$ cat src/rtl/core_pkg.sv
// Shared core-wide constants and the fetch FSM state encoding.
package core_pkg;
  localparam int          XLEN     = 32;
  localparam logic [31:0] NOP_INST = 32'h0000_0013;

  typedef enum logic [2:0] {S_IDLE, S_REQ, S_WAIT, S_HOLD, S_DROP} fetch_state_t;
endpackage

$ cat src/rtl/fetch_stage_if.sv
// Instruction-memory request/response channel; master = fetch stage, slave = memory.
interface fetch_stage_if #(parameter int XLEN = core_pkg::XLEN);
  logic            imem_req_valid;
  logic            imem_req_ready;
  logic [XLEN-1:0] imem_req_addr;
  logic            imem_rsp_valid;
  logic [31:0]     imem_rsp_data;

  modport master (output imem_req_valid, imem_req_addr,
                  input  imem_req_ready, imem_rsp_valid, imem_rsp_data);
  modport slave  (input  imem_req_valid, imem_req_addr,
                  output imem_req_ready, imem_rsp_valid, imem_rsp_data);
endinterface

$ cat src/rtl/fetch_stage_if_id_reg.sv
// IF/ID pipeline register: flush beats load, otherwise holds.
module if_id_reg #(
  parameter int          XLEN     = core_pkg::XLEN,
  parameter logic [31:0] NOP_INST = core_pkg::NOP_INST
) (
  input  logic            clk,
  input  logic            rst_n,
  input  logic            load,
  input  logic            flush,
  input  logic [XLEN-1:0] pc_in,
  input  logic [31:0]     inst_in,
  output logic            valid,
  output logic [XLEN-1:0] pc,
  output logic [XLEN-1:0] pc4,
  output logic [31:0]     inst
);
  // a flushed entry keeps its pc/pc4 so only valid and inst carry meaning
  always_ff @(posedge clk or negedge rst_n) begin
    if (!rst_n) begin
      valid <= 1'b0;
      inst  <= NOP_INST;
      pc    <= '0;
      pc4   <= XLEN'(4);
    end else if (flush) begin
      valid <= 1'b0;
      inst  <= NOP_INST;
    end else if (load) begin
      valid <= 1'b1;
      inst  <= inst_in;
      pc    <= pc_in;
      pc4   <= pc_in + XLEN'(4);
    end
  end
endmodule

$ cat src/rtl/fetch_stage.sv
// Instruction fetch: fetch PC, single-outstanding imem handshake, stall hold buffer, IF/ID.
module fetch_stage #(
  parameter int              XLEN     = core_pkg::XLEN,
  parameter logic [XLEN-1:0] RESET_PC = '0,
  parameter logic [31:0]     NOP_INST = core_pkg::NOP_INST
) (
  input  logic               clk,
  input  logic               rst_n,
  input  logic               stall,
  input  logic               br_taken,
  input  logic [XLEN-1:0]    br_target,
  fetch_stage_if.master      imem,
  output logic               valid_id,
  output logic [XLEN-1:0]    pc_id,
  output logic [XLEN-1:0]    pc4_id,
  output logic [31:0]        inst_id
);
  import core_pkg::*;

  fetch_state_t    state, state_nxt;
  logic [XLEN-1:0] fetch_pc, br_pc;
  logic [31:0]     hold_data, deliver_data;
  logic            hold_valid, accept, deliver, capture, bubble, req_valid;

  assign accept              = req_valid & imem.imem_req_ready;
  assign br_pc               = br_target & ~XLEN'(3);
  assign imem.imem_req_valid = req_valid;
  assign imem.imem_req_addr  = fetch_pc;
  assign bubble              = br_taken | (~stall & ~deliver);

  always_ff @(posedge clk or negedge rst_n) begin
    if (!rst_n) state <= S_IDLE;
    else        state <= state_nxt;
  end

  always_comb begin
    state_nxt = state;
    unique case (state)
      S_IDLE: state_nxt = S_REQ;
      S_REQ:  if (accept) state_nxt = br_taken ? S_DROP : S_WAIT;
      S_WAIT: begin
        if (br_taken)                 state_nxt = imem.imem_rsp_valid ? S_REQ : S_DROP;
        else if (imem.imem_rsp_valid) state_nxt = stall ? S_HOLD : S_REQ;
      end
      S_HOLD: if (br_taken || !stall) state_nxt = S_REQ;
      S_DROP: if (imem.imem_rsp_valid) state_nxt = S_REQ;
      default: state_nxt = S_IDLE;
    endcase
  end

  always_comb begin
    req_valid    = 1'b0;
    deliver      = 1'b0;
    capture      = 1'b0;
    deliver_data = imem.imem_rsp_data;
    unique case (state)
      S_REQ:  req_valid = 1'b1;
      S_WAIT: if (imem.imem_rsp_valid && !br_taken) begin
        deliver = ~stall;
        capture = stall;
      end
      S_HOLD: if (hold_valid && !br_taken && !stall) begin
        deliver      = 1'b1;
        deliver_data = hold_data;
      end
      default: ;
    endcase
  end

  // redirect always wins over a delivery or capture in the same cycle
  always_ff @(posedge clk or negedge rst_n) begin
    if (!rst_n) begin
      fetch_pc   <= RESET_PC;
      hold_valid <= 1'b0;
      hold_data  <= NOP_INST;
    end else begin
      if (br_taken)     fetch_pc <= br_pc;
      else if (deliver) fetch_pc <= fetch_pc + XLEN'(4);
      if (br_taken || deliver) hold_valid <= 1'b0;
      else if (capture) begin
        hold_valid <= 1'b1;
        hold_data  <= imem.imem_rsp_data;
      end
    end
  end

  if_id_reg #(.XLEN(XLEN), .NOP_INST(NOP_INST)) u_if_id (
    .clk    (clk),
    .rst_n  (rst_n),
    .load   (deliver),
    .flush  (bubble),
    .pc_in  (fetch_pc),
    .inst_in(deliver_data),
    .valid  (valid_id),
    .pc     (pc_id),
    .pc4    (pc4_id),
    .inst   (inst_id)
  );
endmodule

$ cat src/flat_wrapper.sv
// flat-port wrapper written by rule: the top's interface ports become plain ports
module fetch_stage_flat import core_pkg::*;
#(
  parameter int              XLEN     = core_pkg::XLEN,
  parameter logic [XLEN-1:0] RESET_PC = '0,
  parameter logic [31:0]     NOP_INST = core_pkg::NOP_INST
)
  (clk, rst_n, stall, br_taken, br_target, valid_id, pc_id, pc4_id, inst_id, imem_imem_req_valid, imem_imem_req_addr, imem_imem_req_ready, imem_imem_rsp_valid, imem_imem_rsp_data);
  fetch_stage_if #(.XLEN(XLEN)) imem_i ();
  input  logic clk;
  input  logic rst_n;
  input  logic stall;
  input  logic br_taken;
  input  logic [XLEN-1:0] br_target;
  output logic valid_id;
  output logic [XLEN-1:0] pc_id;
  output logic [XLEN-1:0] pc4_id;
  output logic [31:0] inst_id;
  output wire logic [$bits(imem_i.imem_req_valid)-1:0] imem_imem_req_valid;
  output wire logic [$bits(imem_i.imem_req_addr)-1:0] imem_imem_req_addr;
  input wire logic [$bits(imem_i.imem_req_ready)-1:0] imem_imem_req_ready;
  input wire logic [$bits(imem_i.imem_rsp_valid)-1:0] imem_imem_rsp_valid;
  input wire logic [$bits(imem_i.imem_rsp_data)-1:0] imem_imem_rsp_data;
  assign imem_imem_req_valid = imem_i.imem_req_valid;
  assign imem_imem_req_addr = imem_i.imem_req_addr;
  assign imem_i.imem_req_ready = imem_imem_req_ready;
  assign imem_i.imem_rsp_valid = imem_imem_rsp_valid;
  assign imem_i.imem_rsp_data = imem_imem_rsp_data;
  fetch_stage #(.XLEN(XLEN), .RESET_PC(RESET_PC), .NOP_INST(NOP_INST)) u_core (.clk(clk), .rst_n(rst_n), .stall(stall), .br_taken(br_taken), .br_target(br_target), .imem(imem_i), .valid_id(valid_id), .pc_id(pc_id), .pc4_id(pc4_id), .inst_id(inst_id));
endmodule
$ cat config.mk
export PLATFORM = asap7
export DESIGN_NAME = fetch_stage_flat
export DESIGN_NICKNAME = d
export VERILOG_FILES = /design/src/rtl/core_pkg.sv /design/src/rtl/fetch_stage_if.sv /design/src/rtl/fetch_stage_if_id_reg.sv /design/src/rtl/fetch_stage.sv /design/src/flat_wrapper.sv
export SDC_FILE = /design/constraint.sdc
export NUM_CORES = 1
export LEC_CHECK = 0
export ABC_AREA = 0
export BUFFER_PORTS_ARGS = -buffer_cell BUFx2_ASAP7_75t_R
export CELL_PAD_IN_SITES_DETAIL_PLACEMENT = 1
export CELL_PAD_IN_SITES_GLOBAL_PLACEMENT = 1
export CORE_ASPECT_RATIO = 0.8
export CORE_MARGIN = 2
export CORE_UTILIZATION = 45
export CORNER = BC
export CTS_BUF_LIST = BUFx4_ASAP7_75t_R BUFx8_ASAP7_75t_R
export DETAILED_ROUTE_END_ITERATION = 6
export PLACE_DENSITY_LB_ADDON = 0.1
export SLEW_MARGIN = 25
export SYNTH_ARGS = -nofsm -noshare
export SYNTH_HDL_FRONTEND = slang
export SYNTH_SLANG_ARGS = --single-unit
export TNS_END_PERCENT = 30
$ cat constraint.sdc
# times in ps, capacitances in fF
create_clock -name clk -period 245 [get_ports clk]
set_input_delay 49 -clock clk [delete_from_list [all_inputs] [get_ports clk]]
set_output_delay 49 -clock clk [all_outputs]
set_load 0.5 [all_outputs]
==> metrics.cfg, run 1 <==
[layout]
fin_nets=1233
n_fill_cell=1804
drive_above_1_share=0.321
n_antenna_cell=0
fin_util=0.596
syn2layout_area_growth_pct=28.3

[drt]
vias=8896
vias_per_cell=6.97
wirelength_um=3060
first_pass_iters=4
antenna_left=0
wl_m4_um=323
routedLengthm2_um=1150
drc=0
route.m3.wl_um=1430
post_drt_wl_per_cell_um=2.40
first_iter_violations=285

[critical_path]
critPathLaunch=u_core.imem.imem_req_addr[4]$_DFFE_PN0P_
timing.rr.start=u_core.imem.imem_req_addr[4]$_DFFE_PN0P_
worst-r2r-cell-count=6
worstSetupPathType=reg -> reg
crit_path_end_kind=flip-flop
cp.arrival_ps=279
rr_endpoint=u_core.imem.imem_req_addr[22]$_DFFE_PN0P_
cp_data_required_time_ps=288
r2r_slack_ps=8
critPathLaunchType=flip-flop
path_max_fanout=8

[global_route]
grt_pass1_wl_um=4550
grt_max_degree=68
first_global_vias=8079
grt_overflow=0
grt_usage=0.0903

[clocking]
clock-root-buffer=BUFx4
clockBufferDepth=2
htree_levels=4
insertion_delay_ps=60
tritoncts=built
numCtsBuffers=17
clkTransAtPathRegs_ps=16
clock_sinks=159
cts_setup_buffers=0

[pwr]
p_int_mw=2.12
seq_power_share=0.443
p_leak_nw=70.3
p_sw_mw=1.02
vdd_drop_max_mv=5.53
clkPwrFrac=0.247
power_density_nw_per_um2=21700
swShare=0.324
comb_power_share=0.309

[synth]
avgSynthCellArea_um2=0.146
async_flop_share=1.00
synthFlopType=DFFASRHQNx1
synth.largest_area_cell=DFFASRHQNx1
synthTopCellsByArea=DFFASRHQNx1 (53%), AO21x1 (9.0%), INVx1 (5.4%)
ys_ff_latch=159
ys_types=32
synth.top_cell.area_share=0.535
synth-seq-area-share=0.535
synthTopCellsByCount=DFFASRHQNx1 (159), INVx1 (140), AO21x1 (116)
synth_most_common_cell=DFFASRHQNx1
yosys_warnings=1
syn_area_um2=113
syn_inst=771

[status]
status=completed

[worst_hold_path]
min_path_type=in -> async

[floorplan]
initial_core_util=0.465
die_area_um2=394
num_rows=51
die_w_um=21.7
fp.coreArea_um2=242
io_pins=200
die_y_um=18.2

[job]
cap_violations=0

[place]
preCtsSetupSlack_ps=14.4
place_congestion=0.575
port_buffers=191
dpl.hpwl_um=2270

[sta]
post-route-period-util=0.966
slew_violations=0
max_freq_mhz=4230
tightest_slew_ps=154
slew_headroom=0.519
hold_slack_ps=3.98
hold_viol=0
setup_viol=0
tns_ps=0
skew_ps=5.52
fin_ws_ps=8.38
post-route-min-period_ps=237
rsz0062_at_grt=false

-- layer usage --
layer,vias to the layer above,track usage,part of all wire
M1,3199,-,-
M2,4980,0.205,0.38
M3,570,0.170,0.47
M4,145,0.0399,0.11
M5,2,0.0295,0.052
M6,0,0,0
M7,-,0,0
-- sequential cells by signal (all words and copies together), names as in the netlist --
signal	count
u_core.u_if_id.valid	1
u_core.state	3
u_core.u_if_id.pc4	30
u_core.hold_data	32
u_core.imem.imem_req_addr	30
u_core.hold_valid	1
u_core.u_if_id.inst	32
u_core.u_if_id.pc	30
-- stage by stage --
stage | std cells | power [mW] | cell area [um^2]
2_1_floorplan | 934 | 2.01 | 120
3_3_place_gp | 1217 | 2.36 | 138
3_5_place_dp | 1217 | 2.38 | 138
4_1_cts | 1256 | 3.15 | 143
5_1_grt | 1277 | 3.25 | 145
6_report | 1277 | 3.13 | 145
-- kinds of logic after synthesis --
| logic type | after synthesis | synth area share |
|---|---|---|
| other | 2 | 0.000776 |
| AO/OA/AOI/OAI | 238 | 0.230 |
| AND/OR/NAND/NOR | 172 | 0.138 |
| buffers and inverters | 197 | 0.0920 |
| XOR/XNOR | 3 | 0.00427 |
| flip-flops | 159 | 0.535 |
-- power groups by stage --
stage / logic (mW) / clock network [mW] / registers [mW]
floorplan: 0.605 / 0 / 1.40
global placement: 0.959 / 0 / 1.41
detailed placement: 0.968 / 0 / 1.41
CTS: 0.977 / 0.783 / 1.39
global route: 1.03 / 0.810 / 1.40
finish: 0.970 / 0.775 / 1.39
-- placed cells by master, fill, tap and decap left out, types with 8 or more instances in the layout --
cell and instances:
OA21x2 30, AND3x1 20, OA211x2 11, OR5x1 8, NOR2x1 46, BUFx3 38
AO21x1 115, OR3x1 15, OAI22x1 31, OR4x1 14, AND2x2 12, DFFASRHQNx1 159
TIEHIx1 159, BUFx8 17, NAND2x1 42, INVx1 140, AO221x1 11, BUFx2 219
OR2x2 11, AO32x1 14, BUFx6f 9
-- critical path, cell delays in order (launching register included) --
cell and delay (ps):
DFFASRHQNx1 46, OR5x1 44, OR4x1 43, BUFx3 27
OR3x1 26, AOI211x1 14, AO221x1 19
-- worst max path at each step --
| stage | endpoint | slack (ps) |
|---|---|---|
| floorplan | u_core.u_if_id.pc4[23]$_DFFE_PN0P_ | 11 |
| global placement | u_core.imem.imem_req_addr[22]$_DFFE_PN0P_ | 16 |
| detailed placement | u_core.imem.imem_req_addr[22]$_DFFE_PN0P_ | 14 |
| CTS | u_core.imem.imem_req_addr[22]$_DFFE_PN0P_ | 9 |
| global route | u_core.imem.imem_req_addr[22]$_DFFE_PN0P_ | 0.8 |
| finish | u_core.imem.imem_req_addr[22]$_DFFE_PN0P_ | 8 |
-- timing repair --
action / CTS / global route
gates resized for setup: 0 / 0
hold buffers: 8 / 21
hold endpoints to repair: 23 / 34
-- final cells by class --
type	instances	area, um^2	area share
tie cells	165	7.22	0.0499
multi-input cells	413	42.0	0.290
flip-flops and latches	159	60.3	0.417
clock inverters	13	1.90	0.0131
well taps	102	2.97	0.0206
repair buffers	267	21.0	0.146
inverters	140	6.12	0.0424
clock buffers	18	3.08	0.0213
Power figures use the tool's default switching activity.
==> run 2: changes to the inputs <==
--- a/config.mk
+++ b/config.mk
@@ -11,13 +11,14 @@
 export CELL_PAD_IN_SITES_GLOBAL_PLACEMENT = 1
 export CORE_ASPECT_RATIO = 0.8
 export CORE_MARGIN = 2
-export CORE_UTILIZATION = 45
+export CORE_UTILIZATION = 48
 export CORNER = BC
 export CTS_BUF_LIST = BUFx4_ASAP7_75t_R BUFx8_ASAP7_75t_R
+export CTS_CLUSTER_SIZE = 14
 export DETAILED_ROUTE_END_ITERATION = 6
 export PLACE_DENSITY_LB_ADDON = 0.1
 export SLEW_MARGIN = 25
 export SYNTH_ARGS = -nofsm -noshare
 export SYNTH_HDL_FRONTEND = slang
 export SYNTH_SLANG_ARGS = --single-unit
-export TNS_END_PERCENT = 30
+export TNS_END_PERCENT = 10
==> constraint.sdc (replaced) <==
# times in ps, capacitances in fF
create_clock -name clk -period 290 [get_ports clk]
set_input_delay 58 -clock clk [delete_from_list [all_inputs] [get_ports clk]]
set_output_delay 58 -clock clk [all_outputs]
set_load 0.5 [all_outputs]
==> run 2 against run 1 <==
Critical path depth unchanged. Cell area down 2.4%. Sequential power down 14%. Clock-buffer cell count unchanged. Global-route usage up 0.33 points. Power down 16%. Non-clock buffer count down 50. Sequential share of layout area up 1.0 points. Critical path type unchanged.
==> metrics.cfg, run 2 (synthesized netlist as in run 1, its figures left out) <==
[sta]
rsz0062_at_grt=false
post-route-period-util=0.874  ; -0.0917
hold_viol=0  ; unchanged
tightest_slew_ps=141  ; -13.4 ps
slew_violations=0  ; unchanged
tns_ps=0  ; unchanged
max_freq_mhz=3950  ; -6.7%
setup_viol=0  ; unchanged
post-route-min-period_ps=253  ; +16.9 ps
slew_headroom=0.560  ; +0.0418
skew_ps=4.24  ; -1.29 ps

[status]
status=completed

[worst_hold_path]
min_path_type=in -> reg
holdCritStartpoint=imem_imem_rsp_data[23]
hold_path_end=u_core.hold_data[23]$_DFFE_PN0P_
min_path_cells=2

[global_route]
grt_pass1_wl_um=4500  ; -0.97%
grt_overflow=0  ; unchanged
grt_max_degree=66  ; -2.9%
first_global_vias=7925  ; -1.9%
grt_usage=0.0936  ; +0.00329

[critical_path]
cp_cell_sequence=OR4x1 > OR4x1 > BUFx3 > OR3x1 > AOI211x1 > AO221x1
rr_endpoint=u_core.imem.imem_req_addr[22]$_DFFE_PN0P_
worst-path-buf-inv=1  ; unchanged
cp.arrival_ps=297  ; +18 ps
worstSetupPathType=reg -> reg
r2r_slack_ps=37  ; +28 ps
path_max_fanout=8  ; unchanged
critPathLaunchType=flip-flop
cp_top_family=simple AND/OR/NAND/NOR gates
timing.rr.start=u_core.imem.imem_req_addr[9]$_DFFE_PN0P_
crit_top_cell=OR4x1
worst-r2r-cell-count=6  ; unchanged
max_stage_delay_ps=60  ; +14 ps
crit_path_end_kind=flip-flop
cpMaxStageDelayCell=DFFASRHQNx1
cp_data_required_time_ps=334  ; +46 ps

[place]
post-place-cells=1194  ; -1.9%
place_area_um2=135  ; -1.7%
place_congestion=0.566  ; -1.6%
port_buffers=191  ; unchanged
dpl.hpwl_um=2190  ; -3.7%

[drt]
wirelength_um=2920  ; -4.5%
drc=0  ; unchanged
post_drt_wl_per_cell_um=2.38  ; -0.54%
first_pass_iters=4  ; unchanged
vias=8647  ; -2.8%
vias_per_cell=7.05  ; +1.2%
first_iter_violations=233  ; -18%
antenna_left=0  ; unchanged

[layout]
n_fill_cell=1762  ; -2.3%
fin_area_um2=141  ; -2.4%
final_common_cell=BUFx2
syn2layout_area_growth_pct=25.2
fin_util=0.612  ; +0.0160
final-seq-area_um2=60.3  ; unchanged
top_regs=u_core.hold_data x32, u_core.u_if_id.inst x32
finish.cell_count_without_fillers=1226  ; -4.0%
mostFrequentLayoutCells=BUFx2 (190), DFFASRHQNx1 (159), TIEHIx1 (159), INVx1 (140), AO21x1 (115)
multi_input_area_um2=42.0  ; unchanged
fin_nets=1183  ; -4.1%
drive_above_1_share=0.291  ; -0.0296
n_antenna_cell=0  ; unchanged

[job]
cap_violations=0  ; unchanged

[clocking]
numCtsBuffers=17  ; unchanged
clock_sinks=159  ; unchanged
cts_hold_buf=0  ; -8
tritoncts=built
clkTransAtPathRegs_ps=18  ; about the same
clock-root-buffer=BUFx4
clockBufferDepth=2  ; unchanged
insertion_delay_ps=61  ; about the same
cts_resized=0  ; unchanged
cts_setup_buffers=0  ; unchanged
htree_levels=4  ; unchanged

[pwr]
seq_power_share=0.455  ; +0.012
clkPwrFrac=0.254  ; +0.007
comb_power_share=0.292  ; -0.017
vdd_drop_max_mv=5.51  ; -0.38%
p_leak_nw=66.7  ; -5.2%
p_sw_mw=0.861  ; -15%
p_int_mw=1.76  ; -17%
power_density_nw_per_um2=18600  ; -14%
swShare=0.328  ; +0.00365

[floorplan]
io_pins=200  ; unchanged
fp.coreArea_um2=230  ; -5.0%
die_area_um2=374  ; -5.0%
num_rows=50  ; -2.0%
initial_core_util=0.489  ; +0.0243
die_w_um=21.1  ; -2.6%
die_y_um=17.7  ; -2.5%

## run 2: changes by cell type in the layout (fill, tap and decap cells not counted), sizes merged
cell,delta
BUF,-50
CKINVDC,+4
INV,-3
## run 2: final cells by class
cell class,count,area share
clock buffers,18,0.0213
clock inverters,14,0.0205
inverters,140,0.0434
multi-input cells,413,0.298
flip-flops and latches,159,0.427
well taps,100,0.0207
tie cells,165,0.0512
repair buffers,217,0.118
## run 2: metal layers
metal | GRT usage | vias to the layer above | routed length, um
M1 | - | 3100 | -
M2 | 0.214 | 4874 | 1110
M3 | 0.172 | 524 | 1330
M4 | 0.0408 | 145 | 326
M5 | 0.0354 | 2 | 159
M6 | 0 | 2 | 0
M7 | 0 | - | 0
## run 2: worst max path at each step
| stage | start | endpoint | slack, ps | cells after the start |
|---|---|---|---|---|
| after global placement | br_taken | u_core.imem.imem_req_addr[3]$_DFFE_PN0P_ | 43 | 6 |
| after floorplan | u_core.imem.imem_req_addr[2]$_DFFE_PN0P_ | u_core.u_if_id.pc4[23]$_DFFE_PN0P_ | 56 | 7 |
| after global routing | u_core.imem.imem_req_addr[9]$_DFFE_PN0P_ | u_core.imem.imem_req_addr[22]$_DFFE_PN0P_ | 32 | 6 |
| after CTS | u_core.imem.imem_req_addr[9]$_DFFE_PN0P_ | u_core.imem.imem_req_addr[22]$_DFFE_PN0P_ | 38 | 6 |
| final | u_core.imem.imem_req_addr[9]$_DFFE_PN0P_ | u_core.imem.imem_req_addr[22]$_DFFE_PN0P_ | 37 | 6 |
| after detailed placement | br_taken | u_core.imem.imem_req_addr[3]$_DFFE_PN0P_ | 43 | 6 |
## run 2: worst register-to-register path: cells and delay by family (launching register included)
kind,cells,stage delay [ps]
AO/OA/AOI/OAI,2,37
buffers and inverters,1,29
flip-flops,1,60
AND/OR/NAND/NOR,3,112
## run 2: power groups by stage
stage | Clock, mW | Sequential (mW) | Combinational (mW)
detailed placement | 0 | 1.21 | 0.774
global placement | 0 | 1.21 | 0.764
floorplan | 0 | 1.18 | 0.511
CTS | 0.674 | 1.19 | 0.778
global route | 0.701 | 1.21 | 0.817
finish | 0.666 | 1.19 | 0.766
## run 2: metrics by stage
stage               hold slack (ps)  setup WS [ps]  total power, mW
finish                         9.11           36.5             2.63
detailed placement             38.5           42.5             1.98
global route                   5.02           31.7             2.72
floorplan                      32.2           56.2             1.69
global placement               38.3           43.4             1.97
CTS                            8.51           38.3             2.65
==> run 3: changes to the inputs <==
--- a/config.mk
+++ b/config.mk
@@ -7,11 +7,9 @@
 export LEC_CHECK = 0
 export ABC_AREA = 0
 export BUFFER_PORTS_ARGS = -buffer_cell BUFx2_ASAP7_75t_R
-export CELL_PAD_IN_SITES_DETAIL_PLACEMENT = 1
-export CELL_PAD_IN_SITES_GLOBAL_PLACEMENT = 1
-export CORE_ASPECT_RATIO = 0.8
+export CORE_ASPECT_RATIO = 0.75
 export CORE_MARGIN = 2
-export CORE_UTILIZATION = 48
+export CORE_UTILIZATION = 61
 export CORNER = BC
 export CTS_BUF_LIST = BUFx4_ASAP7_75t_R BUFx8_ASAP7_75t_R
 export CTS_CLUSTER_SIZE = 14
==> run 3 against run 2 <==
Critical path depth unchanged. Clock skew increased by 0.23 ps. Cell area decreased by 1.1%. Power about the same. First-iteration DRC count increased by 6.0%. Final cell count decreased by 1.8%. Global-route usage increased by 0.90 points. Wire length decreased by 8.9%. Non-clock buffer count decreased by 8. Sequential power about the same. Largest cell class unchanged. Register-to-register slack got worse by 10 ps.
==> metrics.cfg, run 3 (synthesized netlist as in run 1, its figures left out) <==
[status]
status=completed

[pwr]
p_sw_mw=0.856  ; -0.55%
fin_total_pwr_mw=2.63  ; about the same
power_density_nw_per_um2=18800  ; +1.2%
swShare=0.326  ; -0.00199
vdd_drop_max_mv=10.6  ; +93%
comb_power_share=0.291  ; about the same
seq_power_share=0.455  ; about the same
p_leak_nw=66.2  ; -0.73%
p_int_mw=1.77  ; +0.36%
clkPwrFrac=0.254  ; about the same

[global_route]
first_global_vias=7583  ; -4.3%
grt_max_degree=46  ; -30%
grt_pass1_wl_um=4100  ; -9.0%
grt_usage=0.103  ; +0.00900
grt_overflow=0  ; unchanged

[floorplan]
fp.coreArea_um2=181  ; -21%
initial_core_util=0.622  ; +0.133
die_w_um=19.7  ; -6.8%
die_y_um=15.8  ; -11%
die_area_um2=311  ; -17%
num_rows=43  ; -14%
io_pins=200  ; unchanged

[sta]
tns_ps=0  ; unchanged
tightest_slew_ps=123  ; -17.9 ps
post-route-min-period_ps=264  ; +10.2 ps
rsz0062_at_grt=false
hold_viol=0  ; unchanged
fin_ws_ps=26.3  ; -10.2 ps
slew_violations=0  ; unchanged
max_freq_mhz=3790  ; -3.9%
setup_viol=0  ; unchanged
hold_slack_ps=10.6  ; +1.46 ps
skew_ps=4.47  ; +0.228 ps
post-route-period-util=0.909  ; +0.0351
slew_headroom=0.616  ; +0.0561

[job]
cap_violations=0  ; unchanged

[critical_path]
cp_data_required_time_ps=333  ; about the same
worst-r2r-cell-count=6  ; unchanged
path_max_fanout=10  ; +2
critPathLaunchType=flip-flop
worstSetupPathType=reg -> reg
r2r_slack_ps=26  ; -10 ps
rr_endpoint=u_core.imem.imem_req_addr[22]$_DFFE_PN0P_
crit_path_end_kind=flip-flop
timing.rr.start=u_core.imem.imem_req_addr[3]$_DFFE_PN0P_
cp.arrival_ps=307  ; +10 ps

[place]
preCtsSetupSlack_ps=33.9  ; -8.62 ps
port_buffers=191  ; unchanged
place_congestion=0.577  ; +1.9%
dpl.hpwl_um=2000  ; -8.6%
place_area_um2=134  ; -0.73%

[layout]
top_regs=u_core.hold_data x32, u_core.u_if_id.inst x32
fin_area_um2=140  ; -1.1%
drive_above_1_share=0.286  ; -0.00507
n_fill_cell=925  ; -48%
syn2layout_area_growth_pct=23.8
final_common_cell=BUFx2
n_antenna_cell=0  ; unchanged
mostFrequentLayoutCells=BUFx2 (190), DFFASRHQNx1 (159), TIEHIx1 (159), INVx1 (140), AO21x1 (115)
fin_nets=1175  ; -0.68%

[clocking]
clock-root-buffer=BUFx4
clkTransAtPathRegs_ps=17  ; about the same
cts_setup_buffers=0  ; unchanged
cts_hold_buf=0  ; unchanged
clock_sinks=159  ; unchanged
numCtsBuffers=17  ; unchanged
tritoncts=built
cts_resized=0  ; unchanged
insertion_delay_ps=59  ; -2 ps
htree_levels=4  ; unchanged
clockBufferDepth=2  ; unchanged

[drt]
first_iter_violations=247  ; +6.0%
post_drt_wl_per_cell_um=2.21  ; -7.2%
vias=8592  ; -0.64%
antenna_left=0  ; unchanged
first_pass_iters=4  ; unchanged
wirelength_um=2660  ; -8.9%
drc=0  ; unchanged
vias_per_cell=7.14  ; +1.2%

[worst_hold_path]
hold_path_end=u_core.u_if_id.inst[8]$_DFFE_PN0P_
holdCritStartpoint=imem_imem_rsp_data[8]
min_path_type=in -> reg
min_path_cells=2  ; unchanged

[run 3: cell count changes in the layout (fill, tap and decap cells not counted)]
cell          change
BUFx3            -10
INVx5             +4
CKINVDCx5p33      -3
BUFx6f            +2
BUFx4             -1
BUFx8             +1
INVx2             -1
[run 3: area by class of cell]
class / instances / area [um^2] / area share
tap: 86 / 2.51 / 0.0180
clock inverter: 14 / 2.27 / 0.0163
multi-input combinational: 413 / 42.0 / 0.301
clock buffer: 18 / 3.08 / 0.0220
sequential: 159 / 60.3 / 0.432
inverter: 140 / 6.12 / 0.0439
tie: 165 / 7.22 / 0.0517
timing repair buffer: 209 / 16.1 / 0.115
[run 3: worst max-delay path, stage by stage (launching register included)]
cell and delay [ps]:
DFFASRHQNx1 53, OR5x1 56, OR4x1 49, BUFx3 27, OR3x1 25, AOI211x1 15, AO221x1 20
[run 3: worst max path at each step]
stage,from,endpoint
2_1_floorplan,u_core.imem.imem_req_addr[2]$_DFFE_PN0P_,u_core.u_if_id.pc4[23]$_DFFE_PN0P_
3_3_place_gp,u_core.imem.imem_req_addr[3]$_DFFE_PN0P_,u_core.imem.imem_req_addr[22]$_DFFE_PN0P_
3_5_place_dp,u_core.imem.imem_req_addr[3]$_DFFE_PN0P_,u_core.imem.imem_req_addr[22]$_DFFE_PN0P_
4_1_cts,u_core.imem.imem_req_addr[3]$_DFFE_PN0P_,u_core.imem.imem_req_addr[22]$_DFFE_PN0P_
5_1_grt,u_core.imem.imem_req_addr[3]$_DFFE_PN0P_,u_core.imem.imem_req_addr[22]$_DFFE_PN0P_
6_report,u_core.imem.imem_req_addr[3]$_DFFE_PN0P_,u_core.imem.imem_req_addr[22]$_DFFE_PN0P_
[run 3: power groups by stage]
stage          clock (mW)  sequential (mW)  combinational (mW)
5_1_grt             0.692             1.21               0.812
2_1_floorplan           0             1.18               0.511
6_report            0.667             1.19               0.765
3_5_place_dp            0             1.21               0.767
4_1_cts             0.668             1.19               0.772
3_3_place_gp            0             1.21               0.758
[run 3: stage by stage]
step / utilization / instances
after floorplan: - / 934
after global placement: 0.741 / 1172
after detailed placement: 0.741 / 1172
after CTS: 0.770 / 1204
after global routing: 0.770 / 1204
final: 0.770 / 1204
[run 3: routing by layer]
metal | global-route usage | part of all wire | wire [um] | up-vias
M1 | - | - | - | 3084
M2 | 0.239 | 0.34 | 908 | 4617
M3 | 0.191 | 0.45 | 1210 | 767
M4 | 0.0471 | 0.16 | 424 | 124
M5 | 0.0300 | 0.045 | 120 | 0
M6 | 0 | 0 | 0 | 0
M7 | 0 | 0 | 0 | -
